==> config.mk <==
export PLATFORM = ihp-sg13g2
export DESIGN_NAME = axi_stream_extract_header
export DESIGN_NICKNAME = d
export VERILOG_FILES = /design/src/rtl/axi_stream_pkg.sv /design/src/rtl/axi_stream_realign.sv /design/src/rtl/axi_stream_extract_header.sv
export SDC_FILE = /design/constraint.sdc
export NUM_CORES = 1
export LEC_CHECK = 0
export BUFFER_PORTS_ARGS = -buffer_cell sg13g2_buf_2
export CORE_UTILIZATION = 54
export CTS_CLUSTER_DIAMETER = 30
export DETAILED_ROUTE_END_ITERATION = 10
export PLACE_DENSITY = 0.91
export SLEW_MARGIN = 40
export SYNTH_ARGS = -nofsm -noshare
export SYNTH_HDL_FRONTEND = slang
export SYNTH_HIERARCHICAL = 1
export SYNTH_SLANG_ARGS = --single-unit
==> constraint.sdc <==
create_clock -name clk -period 2.1 [get_ports clk]
set_input_delay 0.42 -clock clk [delete_from_list [all_inputs] [get_ports clk]]
set_output_delay 0.42 -clock clk [all_outputs]
set_load 0.1 [all_outputs]
==> src/rtl/axi_stream_pkg.sv <==
// Shared constants and state encoding for the header-extraction stream block.
package axi_stream_pkg;

  localparam int AXIS_DATA_WIDTH      = 32;
  localparam int AXIS_DATA_BYTE_WIDTH = AXIS_DATA_WIDTH / 8;
  localparam int AXIS_BYTE_CNT_WIDTH  = $clog2(AXIS_DATA_BYTE_WIDTH);

  typedef enum logic [1:0] {
    HEAD  = 2'd0,
    BODY  = 2'd1,
    FLUSH = 2'd2
  } state_t;

endpackage

==> src/rtl/axi_stream_realign.sv <==
// Combinational realigner: appends the top `shift` bytes of a beat to an MSB-aligned
// carry and returns the leftover low bytes, shifted up, as the next carry.
module axi_stream_realign
  import axi_stream_pkg::*;
#(
  parameter int DATA_WIDTH      = AXIS_DATA_WIDTH,
  parameter int DATA_BYTE_WIDTH = DATA_WIDTH / 8,
  parameter int SHIFT_WIDTH     = $clog2(DATA_BYTE_WIDTH) + 1
) (
  input  logic [SHIFT_WIDTH-1:0]     shift,
  input  logic [DATA_WIDTH-1:0]      carry_data,
  input  logic [DATA_BYTE_WIDTH-1:0] carry_keep,
  input  logic [DATA_WIDTH-1:0]      beat_data,
  input  logic [DATA_BYTE_WIDTH-1:0] beat_keep,
  output logic [DATA_WIDTH-1:0]      merged_data,
  output logic [DATA_BYTE_WIDTH-1:0] merged_keep,
  output logic [DATA_WIDTH-1:0]      next_carry_data,
  output logic [DATA_BYTE_WIDTH-1:0] next_carry_keep
);

  logic [DATA_WIDTH-1:0] masked_s;

  // Zero the bytes that keep marks absent so they never leak into outputs.
  always_comb begin
    masked_s = '0;
    for (int i = 0; i < DATA_BYTE_WIDTH; i++) begin
      if (beat_keep[i]) begin
        masked_s[8*i +: 8] = beat_data[8*i +: 8];
      end else begin
        masked_s[8*i +: 8] = 8'h00;
      end
    end
  end

  // Keep lanes move exactly like the data bytes, so keep stays MSB-aligned.
  always_comb begin
    merged_data = carry_data | (masked_s >> (8 * (DATA_BYTE_WIDTH - int'(shift))));
    merged_keep = carry_keep | (beat_keep >> (DATA_BYTE_WIDTH - int'(shift)));
    if (int'(shift) >= DATA_BYTE_WIDTH) begin
      next_carry_data = '0;
      next_carry_keep = '0;
    end else begin
      next_carry_data = masked_s << (8 * int'(shift));
      next_carry_keep = beat_keep << int'(shift);
    end
  end

endmodule

==> src/rtl/axi_stream_extract_header.sv <==
// Strips a 1..DATA_BYTE_WIDTH byte header from the front of each packet onto a side
// channel and re-packs the remaining payload into full, MSB-aligned beats.
module axi_stream_extract_header
  import axi_stream_pkg::*;
#(
  parameter int DATA_WIDTH      = AXIS_DATA_WIDTH,
  parameter int DATA_BYTE_WIDTH = DATA_WIDTH / 8,
  parameter int BYTE_CNT_WIDTH  = $clog2(DATA_BYTE_WIDTH)
) (
  input  logic                       clk,
  input  logic                       rst_n,
  input  logic                       valid_in,
  input  logic [DATA_WIDTH-1:0]      data_in,
  input  logic [DATA_BYTE_WIDTH-1:0] keep_in,
  input  logic                       last_in,
  output logic                       ready_in,
  output logic                       valid_out,
  output logic [DATA_WIDTH-1:0]      data_out,
  output logic [DATA_BYTE_WIDTH-1:0] keep_out,
  output logic                       last_out,
  input  logic                       ready_out,
  output logic                       valid_hdr,
  output logic [DATA_WIDTH-1:0]      data_hdr,
  output logic [DATA_BYTE_WIDTH-1:0] keep_hdr,
  input  logic                       ready_hdr,
  input  logic [BYTE_CNT_WIDTH-1:0]  byte_remove_cnt
);

  localparam int SW = BYTE_CNT_WIDTH + 1;
  localparam logic [SW-1:0] FULL_SHIFT = SW'(DATA_BYTE_WIDTH);

  state_t                     state_r;
  logic [SW-1:0]              shift_r;
  logic [DATA_WIDTH-1:0]      carry_data_r;
  logic [DATA_BYTE_WIDTH-1:0] carry_keep_r;
  logic                       valid_out_r;
  logic [DATA_WIDTH-1:0]      data_out_r;
  logic [DATA_BYTE_WIDTH-1:0] keep_out_r;
  logic                       last_out_r;
  logic                       valid_hdr_r;
  logic [DATA_WIDTH-1:0]      data_hdr_r;
  logic [DATA_BYTE_WIDTH-1:0] keep_hdr_r;

  logic                       out_free_s;
  logic                       hdr_free_s;
  logic                       ready_in_s;
  logic                       accept_s;
  logic [SW-1:0]              shift_s;
  logic [DATA_WIDTH-1:0]      carry_data_s;
  logic [DATA_BYTE_WIDTH-1:0] carry_keep_s;
  logic [DATA_WIDTH-1:0]      merged_data_s;
  logic [DATA_BYTE_WIDTH-1:0] merged_keep_s;
  logic [DATA_WIDTH-1:0]      next_carry_data_s;
  logic [DATA_BYTE_WIDTH-1:0] next_carry_keep_s;

  // Handshake qualification; in HEAD the shift comes live from byte_remove_cnt.
  always_comb begin
    out_free_s = !valid_out_r || ready_out;
    hdr_free_s = !valid_hdr_r || ready_hdr;
    ready_in_s = out_free_s && (state_r != FLUSH) && ((state_r != HEAD) || hdr_free_s);
    accept_s   = valid_in && ready_in_s;
    if (state_r == HEAD) begin
      shift_s      = {1'b0, byte_remove_cnt} + SW'(1);
      carry_data_s = '0;
      carry_keep_s = '0;
    end else begin
      shift_s      = shift_r;
      carry_data_s = carry_data_r;
      carry_keep_s = carry_keep_r;
    end
  end

  axi_stream_realign #(
    .DATA_WIDTH      (DATA_WIDTH),
    .DATA_BYTE_WIDTH (DATA_BYTE_WIDTH),
    .SHIFT_WIDTH     (SW)
  ) u_realign (
    .shift           (shift_s),
    .carry_data      (carry_data_s),
    .carry_keep      (carry_keep_s),
    .beat_data       (data_in),
    .beat_keep       (keep_in),
    .merged_data     (merged_data_s),
    .merged_keep     (merged_keep_s),
    .next_carry_data (next_carry_data_s),
    .next_carry_keep (next_carry_keep_s)
  );

  // Packet FSM together with the registered payload and header output stages.
  always_ff @(posedge clk) begin
    if (!rst_n) begin
      state_r      <= HEAD;
      shift_r      <= FULL_SHIFT;
      carry_data_r <= '0;
      carry_keep_r <= '0;
      valid_out_r  <= 1'b0;
      data_out_r   <= '0;
      keep_out_r   <= '0;
      last_out_r   <= 1'b0;
      valid_hdr_r  <= 1'b0;
      data_hdr_r   <= '0;
      keep_hdr_r   <= '0;
    end else begin
      if (valid_out_r && ready_out) valid_out_r <= 1'b0;
      if (valid_hdr_r && ready_hdr) valid_hdr_r <= 1'b0;
      case (state_r)
        HEAD: begin
          if (accept_s) begin
            shift_r     <= shift_s;
            valid_hdr_r <= 1'b1;
            data_hdr_r  <= merged_data_s;
            keep_hdr_r  <= merged_keep_s;
            if (!last_in) begin
              carry_data_r <= next_carry_data_s;
              carry_keep_r <= next_carry_keep_s;
              state_r      <= BODY;
            end else begin
              carry_data_r <= '0;
              carry_keep_r <= '0;
              // Single-beat packet: whatever follows the header is the whole payload.
              if (next_carry_keep_s != '0) begin
                valid_out_r <= 1'b1;
                data_out_r  <= next_carry_data_s;
                keep_out_r  <= next_carry_keep_s;
                last_out_r  <= 1'b1;
              end
            end
          end
        end
        BODY: begin
          if (accept_s) begin
            valid_out_r <= 1'b1;
            data_out_r  <= merged_data_s;
            keep_out_r  <= merged_keep_s;
            if (last_in && (next_carry_keep_s == '0)) begin
              last_out_r   <= 1'b1;
              carry_data_r <= '0;
              carry_keep_r <= '0;
              state_r      <= HEAD;
            end else begin
              last_out_r   <= 1'b0;
              carry_data_r <= next_carry_data_s;
              carry_keep_r <= next_carry_keep_s;
              if (last_in) state_r <= FLUSH;
            end
          end
        end
        FLUSH: begin
          if (out_free_s) begin
            valid_out_r  <= 1'b1;
            data_out_r   <= carry_data_r;
            keep_out_r   <= carry_keep_r;
            last_out_r   <= 1'b1;
            carry_data_r <= '0;
            carry_keep_r <= '0;
            state_r      <= HEAD;
          end
        end
        default: begin
          state_r <= HEAD;
        end
      endcase
    end
  end

  assign ready_in  = ready_in_s;
  assign valid_out = valid_out_r;
  assign data_out  = data_out_r;
  assign keep_out  = keep_out_r;
  assign last_out  = last_out_r;
  assign valid_hdr = valid_hdr_r;
  assign data_hdr  = data_hdr_r;
  assign keep_hdr  = keep_hdr_r;

endmodule

==> ihp-sg13g2_excerpts/config.mk <==
# Excerpt of ihp-sg13g2/config.mk
# A value set with ?= is a default, which the design's own settings replace.
export DONT_USE_CELLS += \
sg13g2_lgcp_1 \
sg13g2_sighold \
sg13g2_slgcp_1 \
sg13g2_dfrbp_2
export IO_PLACER_V ?= Metal2
export IO_PLACER_H ?= Metal3
export MIN_ROUTING_LAYER    ?= Metal2
export MAX_ROUTING_LAYER    ?= Metal5
==> ihp-sg13g2_excerpts/tech.lef <==
# Excerpt of ihp-sg13g2/lef/sg13g2_tech.lef
LAYER Metal1
  TYPE ROUTING ;
  DIRECTION HORIZONTAL ;
  PITCH 0.42 ;
  WIDTH 0.16 ;
END Metal1
LAYER Metal2
  TYPE ROUTING ;
  DIRECTION VERTICAL ;
  PITCH 0.48 ;
  WIDTH 0.20 ;
END Metal2
LAYER Metal3
  TYPE ROUTING ;
  DIRECTION HORIZONTAL ;
  PITCH 0.42 ;
  WIDTH 0.20 ;
END Metal3
LAYER Metal4
  TYPE ROUTING ;
  DIRECTION VERTICAL ;
  PITCH 0.48 ;
  WIDTH 0.20 ;
END Metal4
LAYER Metal5
  TYPE ROUTING ;
  DIRECTION HORIZONTAL ;
  PITCH 0.42 ;
  WIDTH 0.20 ;
END Metal5
# Excerpt of ihp-sg13g2/lef/sg13g2_stdcell.lef
SITE CoreSite
  CLASS CORE ;
  SIZE 0.48 BY 3.78 ;
END CoreSite
==> ihp-sg13g2_excerpts/setRC.tcl <==
# Excerpt of ihp-sg13g2/setRC.tcl
# kohm/um and pF/um, for estimates until the routed wires are extracted.
set_layer_rc -layer Metal2 -resistance 2.53519E-03 -capacitance 1.69121E-04
set_layer_rc -layer Metal3 -resistance 1.54329E-03 -capacitance 1.82832E-04
set_layer_rc -layer Metal4 -resistance 6.31424E-04 -capacitance 1.66454E-04
set_layer_rc -layer Metal5 -resistance 6.84051E-04 -capacitance 8.57431E-05
set_wire_rc -signal -resistance 2.07259E-03 -capacitance 1.73072E-04
set_wire_rc -clock -resistance 2.48603E-03 -capacitance 1.44812E-04
==> ihp-sg13g2_excerpts/cells.lib <==
/* Excerpt of the cell library that the flow read, with its values unchanged. It holds, for a
   selection of cell families, the type with the most instances after synthesis of the first run.
   Some cells of the worst setup path after synthesis of the first run are included. Some of that
   path's arcs have their delay table, with only the index points near the path's slews and loads.
   Everything else is left out. */
/* ihp-sg13g2/lib/sg13g2_stdcell_typ_1p20V_25C.lib */
library (sg13g2_stdcell_typ_1p20V_25C) {
  delay_model : table_lookup;
  capacitive_load_unit (1,pf);
  leakage_power_unit : "1pW";
  time_unit : "1ns";
  voltage_unit : "1V";
  nom_temperature : 25;
  nom_voltage : 1.2;
  operating_conditions (sg13g2_stdcell_typ_1p20V_25C) {
    process : 1;
    temperature : 25;
    voltage : 1.2;
  }
  lu_table_template (TIMING_DELAY_7x7ds1) {
    variable_1 : input_net_transition;
    variable_2 : total_output_net_capacitance;
  }
  cell (sg13g2_and3_1) {
    area : 12.7008;
    pin (X) {
      direction : "output";
      function : "(A*B*C)";
      timing () {
        related_pin : "C";
        timing_sense : positive_unate;
        timing_type : combinational;
        cell_fall (TIMING_DELAY_7x7ds1) {
          index_1 ("0.0186, 0.0966");
          index_2 ("0.001, 0.0234");
          values ( \
            "0.0691248, 0.127808", \
            "0.107598, 0.167" \
          );
        }
      }
    }
    pin (A) {
      direction : "input";
      capacitance : 0.00253572;
    }
    pin (B) {
      direction : "input";
      capacitance : 0.00251441;
    }
    pin (C) {
      direction : "input";
      capacitance : 0.00252248;
    }
  }
  cell (sg13g2_buf_16) {
    area : 45.36;
    pin (X) {
      direction : "output";
      function : "A";
      timing () {
        related_pin : "A";
        timing_sense : positive_unate;
        timing_type : combinational;
        cell_rise (TIMING_DELAY_7x7ds1) {
          index_1 ("0.0186, 0.0966, 0.174");
          index_2 ("0.001, 0.3744");
          values ( \
            "0.0559696, 0.129942", \
            "0.09361, 0.168776", \
            "0.118026, 0.195208" \
          );
        }
      }
    }
    pin (A) {
      direction : "input";
      capacitance : 0.0170499;
    }
  }
  cell (sg13g2_dfrbpq_1) {
    area : 48.9888;
    cell_leakage_power : 510.516;
    pin (Q) {
      direction : "output";
      function : "IQ";
    }
    pin (CLK) {
      direction : "input";
      capacitance : 0.00276968;
    }
    pin (D) {
      direction : "input";
      capacitance : 0.00141962;
    }
    pin (RESET_B) {
      direction : "input";
      capacitance : 0.00508666;
    }
    ff (IQ,IQN) {
      clear : "RESET_B'";
      clocked_on : "CLK";
      next_state : "D";
    }
  }
  cell (sg13g2_mux2_1) {
    area : 18.144;
    cell_leakage_power : 246.339;
    pin (X) {
      direction : "output";
      function : "(!S*A0)+(S*A1)";
    }
    pin (A0) {
      direction : "input";
      capacitance : 0.00278055;
    }
    pin (A1) {
      direction : "input";
      capacitance : 0.00288461;
    }
    pin (S) {
      direction : "input";
      capacitance : 0.00505031;
    }
  }
  cell (sg13g2_nor2_1) {
    area : 7.2576;
    cell_leakage_power : 82.9235;
    pin (Y) {
      direction : "output";
      function : "!(A+B)";
    }
    pin (A) {
      direction : "input";
      capacitance : 0.00304068;
    }
    pin (B) {
      direction : "input";
      capacitance : 0.00291906;
    }
  }
  cell (sg13g2_o21ai_1) {
    area : 9.072;
    pin (Y) {
      direction : "output";
      function : "!((A1+A2)*B1)";
      timing () {
        related_pin : "A2";
        timing_sense : negative_unate;
        timing_type : combinational;
        cell_rise (TIMING_DELAY_7x7ds1) {
          index_1 ("0.0186, 0.0966");
          index_2 ("0.001, 0.0234");
          values ( \
            "0.0584838, 0.216364", \
            "0.0878974, 0.251992" \
          );
        }
      }
    }
    pin (A1) {
      direction : "input";
      capacitance : 0.00337155;
    }
    pin (A2) {
      direction : "input";
      capacitance : 0.0033406;
    }
    pin (B1) {
      direction : "input";
      capacitance : 0.00320963;
    }
  }
  cell (sg13g2_or2_1) {
    area : 9.072;
    pin (X) {
      direction : "output";
      function : "(A+B)";
      timing () {
        related_pin : "A";
        timing_sense : positive_unate;
        timing_type : combinational;
        cell_rise (TIMING_DELAY_7x7ds1) {
          index_1 ("0.0186, 0.0966, 0.174");
          index_2 ("0.001, 0.0234");
          values ( \
            "0.0563667, 0.122341", \
            "0.0935304, 0.160028", \
            "0.117497, 0.184864" \
          );
        }
      }
    }
    pin (A) {
      direction : "input";
      capacitance : 0.00246875;
    }
    pin (B) {
      direction : "input";
      capacitance : 0.00229712;
    }
  }
}
Use of the excerpt's cells after synthesis of the first run --
Cells by type:
- dfrbpq_1 | count 116, area of all instances 5682.7 sq um
- mux2_1 | count 114, area of all instances 2068.4 sq um
- nor2_1 | count 112, area of all instances 812.9 sq um
- o21ai_1 | count 75, area of all instances 680.4 sq um
- or2_1 | count 7, area of all instances 63.5 sq um
- and3_1 | count 6, area of all instances 76.2 sq um
- buf_16 | count 3, area of all instances 136.1 sq um
- types not in the excerpt (32) | count 608, area of all instances 5861.1 sq um
- total | count 1041, area of all instances 15381.3 sq um

Worst setup path after synthesis of the first run, arc by arc --
Ideal clock, no wire load.
Launch: path kind input port to flip-flop, input arrival 0.4200 ns
Arcs:
- xnor2_1 | pins B->Y, transitions fall->fall, input transition 0.0000 ns, load 0.0028 pF, arc delay 0.0718 ns, output arrival 0.4918 ns
- nor2_1 | pins B->Y, transitions fall->rise, input transition 0.0390 ns, load 0.0056 pF, arc delay 0.0694 ns, output arrival 0.5612 ns
- a21o_1 | pins B1->X, transitions rise->rise, input transition 0.0681 ns, load 0.0087 pF, arc delay 0.0976 ns, output arrival 0.6588 ns
- buf_8 | pins A->X, transitions rise->rise, input transition 0.0506 ns, load 0.0273 pF, arc delay 0.0818 ns, output arrival 0.7406 ns
- buf_1 | pins A->X, transitions rise->rise, input transition 0.0285 ns, load 0.0304 pF, arc delay 0.1390 ns, output arrival 0.8796 ns
- or2_1 | pins A->X, transitions rise->rise, input transition 0.1317 ns, load 0.0023 pF, arc delay 0.1083 ns, output arrival 0.9879 ns
- buf_1 | pins A->X, transitions rise->rise, input transition 0.0246 ns, load 0.0270 pF, arc delay 0.1279 ns, output arrival 1.1158 ns
- nor2_1 | pins A->Y, transitions rise->fall, input transition 0.1181 ns, load 0.0134 pF, arc delay 0.0985 ns, output arrival 1.2144 ns
- or4_1 | pins D->X, transitions fall->fall, input transition 0.0696 ns, load 0.0079 pF, arc delay 0.1843 ns, output arrival 1.3987 ns
- and3_1 | pins C->X, transitions fall->fall, input transition 0.0577 ns, load 0.0032 pF, arc delay 0.0941 ns, output arrival 1.4928 ns
- o21ai_1 | pins A2->Y, transitions fall->rise, input transition 0.0237 ns, load 0.0087 pF, arc delay 0.1149 ns, output arrival 1.6077 ns
- buf_8 | pins A->X, transitions rise->rise, input transition 0.1216 ns, load 0.0876 pF, arc delay 0.1364 ns, output arrival 1.7440 ns
- buf_16 | pins A->X, transitions rise->rise, input transition 0.0595 ns, load 0.0510 pF, arc delay 0.0857 ns, output arrival 1.8297 ns
- mux2_1 | pins S->X, transitions rise->fall, input transition 0.0284 ns, load 0.0014 pF, arc delay 0.1440 ns, output arrival 1.9738 ns
At the end point: arrival time 1.9738 ns, required time 1.9782 ns, slack 0.0044 ns

==> flow_summary.ini, run 1 <==
[finish]
layout.cells.non_filler = 1465
n_fill_cell = 1328
syn_to_final_growth_pct = 27.48
n_antenna_cell = 0
drive_above_1_share_pct = 16.25
seq_area_mm2 = 0.005683
layout.nets = 1499
multi_input_area_mm2 = 0.008217
finish.utilization_pct = 69.98

[die]
die_x_um = 203.8
rows = 44
well_tap_count = 0
die_y_um = 203.8
ios = 120
dieArea_mm2 = 0.04153
core-area_mm2 = 0.02802
initial_core_util_pct = 54.90

[sta]
drv_fanout = 1
slew_viol_final = 0
finalCritPeriodShare_pct = 93.47
period_needed_ns = 1.963
rsz0062_at_grt = false
slew_headroom_pct = 69.70
tightest_slew_ns = 0.7597
fin_skew_ns = 0.01952
finalHoldViolCount = 0
tns_ns = 0
setup_viol = 0
fmax_ghz = 0.5095

[min_path]
hp-class = flip-flop to flip-flop
hold_start = data_hdr[24]

[yosys]
ys_seq_area_share_pct = 36.95
synthTopCellsByArea = dfrbpq_1, mux2_1, and2_1
avgSynthCellArea_um2 = 14.78
synth_largest_area_cell = dfrbpq_1
yosysMostFrequentCell = dfrbpq_1
ys_top_cells_by_count = dfrbpq_1, mux2_1, nor2_1
ys_seq_elements = 116
synth_warnings = 4
ys_types = 39
synth.top_cell.area_share_pct = 36.95
synth_cells = 1041
syn_area_mm2 = 0.01538
synth_ff_type = dfrbpq_1

[route]
drtPass1Iterations = 5
finalWirelength_mm = 39.95
route.vias.total = 9057
routedWlPerCell_um = 27.27
avgViaCountPerCell = 6.182
first_iter_violations = 962
detail-route-antenna-nets = 0
drc = 0

[global_route]
grt_usage_pct = 12.78
grt_overflow = 0
grt_pass1_vias = 8748
grt_first_pass_wirelength_mm = 60.97
antenna_found_initial = 0
grt_max_degree = 17

[worst_setup_path]
crit_path_max_fanout = 7
crit_path_end_kind = flip-flop
crit_arrival_ns = 2.21
startpoint_type = flip-flop
reg2reg_slack_ns = 0.14
r2r-start = state_r[1]
startpoint = state_r[1]
crit_required_ns = 2.35
path_class = flip-flop to flip-flop

[placement]
hpwl_mm = 30.86
port_buffers = 119
gp_congestion = 0.5471
placed_cells = 1403

[pwr]
pwr-share-clk_pct = 40.5
power_density_mw_per_mm2 = 402.7
p_seq_share_pct = 39.9
irDropWorstVdd_mv = 4.620
power.leakage_nw = 664.5
switching_share_pct = 24.01
power.total_mw = 7.898
comb_power_share_pct = 19.6
internal_power_mw = 6.001
p_sw_mw = 1.897

[clock_network]
cts-buffers-inserted = 49
root_buffer = buf_8
clk_latency_ns = 0.38
tritoncts = done
clk_pin_slew_ns = 0.02
cts.path.max_buffers = 3
htreeDepth = 5
cts_sinks = 116

[flow_run]
maxCapViolCount = 0

[outcome]
violations = max-fanout violations
status = finished with violations
final timing paths:
kind / depth (start not counted) / to
setup / recovery: 13 / data_out[8]
hold / removal: 2 / data_hdr[24]
setup reg to reg: 13 / data_out[8]
hold reg to reg: 2 / data_hdr[24]
final cells by class:
type	count	area share, %
clock inverter	12	0.3331
clock buffer	49	7.670
multi-input combinational	777	41.90
sequential	116	28.98
timing repair buffer	339	15.26
inverter	56	1.564
tie	116	4.293
layout by cell type (no fill, tap or decap), drive strengths merged:
cell type,synthesis,final
a21o,13,13
a21oi,67,67
a221oi,7,7
a22oi,32,32
and2,100,100
and3,6,6
and4,1,1
buf,91,388
dfrbpq,116,116
inv,56,68
mux2,123,123
nand2,93,93
nand2b,11,11
nand3,22,22
nand3b,40,40
nand4,4,4
nor2,116,116
nor2b,11,11
nor3,45,45
nor4,1,1
o21ai,75,75
or2,7,7
or3,1,1
or4,1,1
tiehi,1,116
xnor2,1,1
kinds of logic after synthesis:
kind of cell	after synthesis	share of synthesized area [%]
AOI/OAI and AO/OA	194	12.40
xor gates and xnor gates	1	0.09437
buffers and inverters	147	9.602
other	1	0.04718
and+or+nand+nor	459	26.29
DFF	116	36.95
muxes	123	14.62
sequential cells by signal, summed over array words and instances, names as in the netlist, 2 cells and up:
signal,cells
state_r,2
shift_r,3
data_hdr,32
carry_keep_r,4
data_out,32
keep_out,4
carry_data_r,32
keep_hdr,4
metal layers:
layer	routed length [um]	track usage, %	up-vias	part of all wire, %
Metal1	-	-	4340	-
Metal5	147	0	-	0.37
Metal4	4155	1.092	31	10
Metal3	15910	18.11	611	40
Metal2	19740	33.80	4075	49
metrics by stage:
step | worst slack, ns | hold WS [ns] | cell area, um^2
CTS | 0.07087 | 0.2698 | 19600
global route | 0.009384 | 0.2929 | 19610
global placement | -0.04530 | 0.2847 | 18030
detailed placement | -0.09233 | 0.2904 | 18030
finish | 0.1372 | 0.2942 | 19610
floorplan | 0.004426 | 0.2727 | 16220
critical path, cell delays in order (launching register included):
cell,delay (ns)
dfrbpq_1,0.21
nor2_2,0.16
nand3_1,0.12
o21ai_1,0.15
buf_8,0.16
buf_1,0.15
nand2_2,0.08
and2_2,0.12
buf_1,0.09
o21ai_1,0.13
mux2_1,0.14
nor2_1,0.05
nor3_1,0.14
mux2_1,0.14
timing repair:
action,in CTS,in global routing
setup buffers,0,1
hold buffers,0,0
resized for setup,0,4
endpoints found under the setup margin,0,12
power groups by stage:
stage	clock, mW	sequential [mW]	combinational, mW
6_report	3.20	3.15	1.55
5_1_grt	3.33	3.16	1.64
4_1_cts	3.21	3.15	1.51
3_5_place_dp	0	3.17	1.49
3_3_place_gp	0	3.17	1.46
2_1_floorplan	0	3.37	0.903
No activity file was read; power rests on OpenSTA's default activity.
==> run 2, diff against run 1 <==
--- a/config.mk
+++ b/config.mk
@@ -5,11 +5,12 @@
 export SDC_FILE = /design/constraint.sdc
 export NUM_CORES = 1
 export LEC_CHECK = 0
+export ABC_AREA = 1
 export BUFFER_PORTS_ARGS = -buffer_cell sg13g2_buf_2
-export CORE_UTILIZATION = 54
+export CORE_UTILIZATION = 35
 export CTS_CLUSTER_DIAMETER = 30
 export DETAILED_ROUTE_END_ITERATION = 10
-export PLACE_DENSITY = 0.91
+export PLACE_DENSITY = 0.67
 export SLEW_MARGIN = 40
 export SYNTH_ARGS = -nofsm -noshare
 export SYNTH_HDL_FRONTEND = slang
==> run 2 against run 1 <==
  * The flow still finishes with violations (max-fanout violations)
  * Critical path depth grew 9
  * Hold slack better by 0.0058 ns
  * Sequential share of layout area shrank 0.39 points
  * Via count increased by 0.40%
  * Cell count rose by 16%
  * Highest routed layer unchanged
  * Die area grew 40%
  * Critical path type unchanged
  * Worst setup slack lost 0.054 ns
==> flow_summary.ini, run 2 <==
[finish]
n_antenna_cell = 0
n_fill_cell = 2641
finish.utilization_pct = 47.43
layout.cells.non_filler = 1701
final_common_cell = nand2_1
syn_to_final_growth_pct = 34.27
layout.nets = 1735
drive_above_1_share_pct = 16.75
final_cell_mix = nand2_1, buf_1, nor2_1, buf_2, inv_1

[clock_network]
tritoncts = done
cts_sinks = 116
clk_pin_slew_ns = 0.02
cts.path.max_buffers = 3
root_buffer = buf_8
clk_latency_ns = 0.37
cts_hold_buf = 0
cts-buffers-inserted = 49
htreeDepth = 5

[sta]
fmax_ghz = 0.4959
rsz0062_at_grt = true
tightest_slew_ns = 0.4172
period_needed_ns = 2.017
finalCritPeriodShare_pct = 96.03
drv_fanout = 1
slew_viol_final = 0
tns_ns = 0
setup_viol = 0
slew_headroom_pct = 83.36
holdWs_ns = 0.3001
layout_setup_ws_ns = 0.08347
finalHoldViolCount = 0
fin_skew_ns = 0.006988

[yosys]
synth.top_cell.area_share_pct = 38.36
synth_ff_type = dfrbpq_1
ys_types = 26
ys_seq_area_share_pct = 38.36
yosysMostFrequentCell = nand2_1
avgSynthCellArea_um2 = 12.21
ys_seq_elements = 116
synth_cells = 1213
synth_warnings = 4
synth_largest_area_cell = dfrbpq_1
synthTopCellsByArea = dfrbpq_1, nand2_1, nor2_1
syn_area_mm2 = 0.01481
ys_top_cells_by_count = nand2_1, nor2_1, inv_1

[die]
initial_core_util_pct = 35.32
dieArea_mm2 = 0.05795
core-area_mm2 = 0.04193
rows = 54
well_tap_count = 0
die_x_um = 240.7
ios = 120
die_y_um = 240.7

[worst_setup_path]
crit_required_ns = 2.36
reg2reg_slack_ns = 0.08
crit_path_max_fanout = 5
startpoint_type = flip-flop
path_class = flip-flop to flip-flop
crit_path_end_kind = flip-flop
crit_arrival_ns = 2.27
rr_worst_depth = 22

[route]
first_iter_violations = 538
routedWlPerCell_um = 24.11
finalWirelength_mm = 41.01
route.vias.total = 9093
metal4_length_mm = 2.003
detail-route-antenna-nets = 0
avgViaCountPerCell = 5.346
wl_metal2_mm = 20.33
route.metal3.wl_mm = 18.67
drc = 0
drtPass1Iterations = 5

[min_path]
hold_depth = 4
hp-class = input port to flip-flop

[global_route]
grt_max_degree = 17
grt_first_pass_wirelength_mm = 61.65
grt_overflow = 0
antenna_found_initial = 0
grt_pass1_vias = 9097
grt_usage_pct = 9.351

[placement]
port_buffers = 119
dp_worst_setup_slack_ns = -0.3230
hpwl_mm = 33.40
gp_congestion = 0.5300
placed_cells = 1622

[pwr]
comb_power_share_pct = 29.3
p_seq_share_pct = 36.8
power.leakage_nw = 1477
internal_power_mw = 6.575
pwr-share-clk_pct = 33.8
switching_share_pct = 30.46
p_sw_mw = 2.881
power_density_mw_per_mm2 = 475.5
irDropWorstVdd_mv = 19.92

[outcome]
status = finished with violations
violations = max-fanout violations

[flow_run]
maxCapViolCount = 0
-- run 2: cell count changes in the layout (fill, tap and decap cells not counted), moves of 39 or more --
cell / previous run / this run
and2_1: 99 / 4
nand2b_1: 8 / 51
nand3b_1: 40 / 1
mux2_1: 114 / 0
buf_1: 178 / 218
nor2b_1: 7 / 83
nor2_1: 112 / 151
inv_1: 67 / 133
nand2_1: 91 / 250
-- run 2: per-layer routing --
layer / vias to the layer above / track usage, % / share of wire (%)
Metal3: 276 / 15.27 / 46
Metal1: 4785 / - / -
Metal4: 2 / 0.2940 / 4.9
Metal5: - / 0 / 0.0049
Metal2: 4030 / 22.58 / 50
-- run 2: cell type report --
cell class | count | area, um^2 | area share [%]
clock inverters | 12 | 65.32 | 0.3284
flip-flops and latches | 116 | 5686 | 28.59
tie cells | 116 | 841.9 | 4.233
inverters | 134 | 782.0 | 3.932
repair buffers | 389 | 3462 | 17.41
multi-input cells | 885 | 7548 | 37.95
clock buffers | 49 | 1504 | 7.562
-- run 2: kinds of logic after synthesis --
group	share of synthesized area, %
other cells	0.04900
simple gates	36.82
flops	38.36
buf+inv	11.29
compound gates	13.47
-- run 2: metrics by stage --
stage	area, um^2	power (mW)
2_1_floorplan	15650	5.344
3_3_place_gp	17920	6.125
3_5_place_dp	17920	6.145
4_1_cts	19520	9.382
5_1_grt	19890	9.847
6_report	19890	9.458
-- run 2: worst max-delay path, stage by stage (launching register included) --
cell and delay, ns:
dfrbpq_2 0.18, nor2_2 0.08, inv_2 0.04, a21o_1 0.11
inv_2 0.03, o21ai_1 0.06, o21ai_1 0.13, buf_2 0.15
inv_4 0.03, buf_8 0.07, nand2_2 0.05, nand2_2 0.09
buf_2 0.10, nand2_2 0.03, nand3_1 0.12, nand3_1 0.10
nand2b_1 0.10, nand2_2 0.05, nand2_2 0.05, nor2_2 0.10
nand4_1 0.13, nand2_1 0.05, nor2b_1 0.03
-- run 2: path summary, 6_finish.rpt --
| check | start | to |
|---|---|---|
| setup / recovery | state_r[0] | data_out[0] |
| setup reg to reg | state_r[0] | data_out[0] |
| hold reg to reg | shift_r[0] | shift_r[0] |
| hold / removal | ready_hdr | valid_hdr |
-- run 2: power by group through the flow --
stage          logic, mW  registers, mW  clock network [mW]
6_report            2.77           3.48                3.20
3_5_place_dp        2.64           3.51                   0
5_1_grt             2.99           3.51                3.35
2_1_floorplan       1.17           4.18                   0
4_1_cts             2.67           3.49                3.23
3_3_place_gp        2.63           3.50                   0
-- run 2: repair_timing --
item / in CTS / in global routing
setup buffers: 2 / 17
gates resized for setup: 2 / 53
setup endpoints to repair: 50 / 70
pin swaps: 2 / 37
==> run 3, diff against run 2 <==
--- a/config.mk
+++ b/config.mk
@@ -7,10 +7,10 @@
 export LEC_CHECK = 0
 export ABC_AREA = 1
 export BUFFER_PORTS_ARGS = -buffer_cell sg13g2_buf_2
-export CORE_UTILIZATION = 35
+export CORE_UTILIZATION = 54
 export CTS_CLUSTER_DIAMETER = 30
 export DETAILED_ROUTE_END_ITERATION = 10
-export PLACE_DENSITY = 0.67
+export PLACE_DENSITY = 0.91
 export SLEW_MARGIN = 40
 export SYNTH_ARGS = -nofsm -noshare
 export SYNTH_HDL_FRONTEND = slang
==> run 3 against run 2 <==
  * The flow finishes with violations (max-fanout violations, negative setup slack)
  * Worst setup slack got worse by 0.18 ns
  * Sequential share of layout area decreased by 0.79 points
  * Critical path depth increased by 1
  * Register-to-register slack got worse by 0.18 ns
  * Combinational power increased by 10%
  * Critical path type unchanged
==> flow_summary.ini, run 3 (synthesized netlist as in run 2, its figures left out) <==
[placement]
placed_cells = 1603
dp_worst_setup_slack_ns = -0.3650
hpwl_mm = 31.70
port_buffers = 119
gp_congestion = 0.5909

[sta]
holdWs_ns = 0.2719
tightest_slew_ns = 0.6861
period_needed_ns = 2.198
fin_skew_ns = 0.005678
rsz0062_at_grt = true
finalHoldViolCount = 0
slew_viol_final = 0
fmax_ghz = 0.4549
setup_viol = 65
finalCritPeriodShare_pct = 104.7
layout_setup_ws_ns = -0.09826
drv_fanout = 1
slew_headroom_pct = 72.64

[route]
wl_metal2_mm = 19.75
routedWlPerCell_um = 26.47
metal4_length_mm = 6.826
route.metal3.wl_mm = 17.87
avgViaCountPerCell = 6.100
first_iter_violations = 1195
drtPass1Iterations = 5
drc = 0
finalWirelength_mm = 44.90
route.vias.total = 10350
detail-route-antenna-nets = 0

[worst_setup_path]
crit_path_max_fanout = 8
crit_required_ns = 2.34
reg2reg_slack_ns = -0.1
crit_path_end_kind = flip-flop
path_class = flip-flop to flip-flop
crit_arrival_ns = 2.44
startpoint_type = flip-flop

[die]
die_y_um = 200.6
initial_core_util_pct = 55.19
ios = 120
well_tap_count = 0
rows = 43
dieArea_mm2 = 0.04025
die_x_um = 200.6
core-area_mm2 = 0.02684

[clock_network]
cts_sinks = 116
root_buffer = buf_8
clk_latency_ns = 0.37
htreeDepth = 5
tritoncts = done
cts_hold_buf = 0
cts-buffers-inserted = 49
cts.path.max_buffers = 3
clk_pin_slew_ns = 0.02

[finish]
drive_above_1_share_pct = 20.28
layout.nets = 1730
syn_to_final_growth_pct = 38.03
final_common_cell = nand2_1
n_antenna_cell = 0
finish.utilization_pct = 76.18
multi_input_area_mm2 = 0.007844
layout.cells.non_filler = 1696
seq_area_mm2 = 0.005685
final_cell_mix = nand2_1, buf_1, nor2_1, buf_2, inv_1
n_fill_cell = 1115

[pwr]
power_density_mw_per_mm2 = 477.1
power.total_mw = 9.755
irDropWorstVdd_mv = 15.27
power.leakage_nw = 570.4

[global_route]
grt_first_pass_wirelength_mm = 61.73
grt_overflow = 0
grt_usage_pct = 13.45
grt_pass1_vias = 9301
antenna_found_initial = 0
grt_max_degree = 17

[flow_run]
maxCapViolCount = 0

[outcome]
violations = max-fanout violations, negative setup slack
status = finished with violations

[min_path]
hp-class = input port to flip-flop
## run 3: cell types whose count changed in the layout (fill, tap and decap cells not counted), sizes merged
cell / before / now
buf: 438 / 433
## run 3: worst max-delay path: stages (launching register included)
cell and delay [ns]:
dfrbpq_2 0.18, nor2_2 0.08, inv_2 0.04, a21o_1 0.11, inv_2 0.03, o21ai_1 0.06, o21ai_1 0.12, buf_4 0.18
inv_4 0.03, nand2_2 0.04, nand2_2 0.09, inv_2 0.05, nor2_2 0.04, nand2b_1 0.05, o21ai_1 0.08, nor2_1 0.12
buf_1 0.11, nand3_1 0.15, nand2_2 0.11, inv_4 0.06, buf_16 0.10, buf_8 0.08, a21oi_2 0.08, nor3_2 0.06
## run 3: metrics by stage
step / TNS (ns) / area [um^2]
6_report: -2.885 / 20450
5_1_grt: -12.62 / 20450
4_1_cts: 0 / 19420
3_5_place_dp: -11.51 / 17780
3_3_place_gp: -2.615 / 17770
2_1_floorplan: -0.5954 / 15650
## run 3: worst paths after layout
| kind | startpoint | end | cells past startpoint |
|---|---|---|---|
| min | rst_n | data_hdr[6] | 3 |
| min reg2reg | shift_r[0] | shift_r[0] | 2 |
| max reg2reg | state_r[0] | carry_data_r[2] | 23 |
| max | state_r[0] | carry_data_r[2] | 23 |
## run 3: what timing repair did
item,4_1_cts,5_1_grt
pin swaps,0,41
setup endpoints to repair,30,73
setup buffers,2,32
resized for setup,7,129
## run 3: final cells by class
class	count	share of cell area (%)
clock inverter	12	0.3195
timing repair buffer	384	18.16
inverter	134	3.878
multi-input combinational	885	38.36
tie	116	4.117
sequential	116	27.80
clock buffer	49	7.356
## run 3: routing by layer
layer	GRT usage, %	part of all wire [%]	vias to the layer above
Metal1	-	-	4768
Metal3	20.54	40	974
Metal5	0	0.99	-
Metal4	1.653	15	62
Metal2	33.06	44	4541
## run 3: power breakdown
part | switching, mW | internal (mW)
clock network | 0.930 | 2.27
logic | 2.01 | 1.05
registers | 0.110 | 3.38
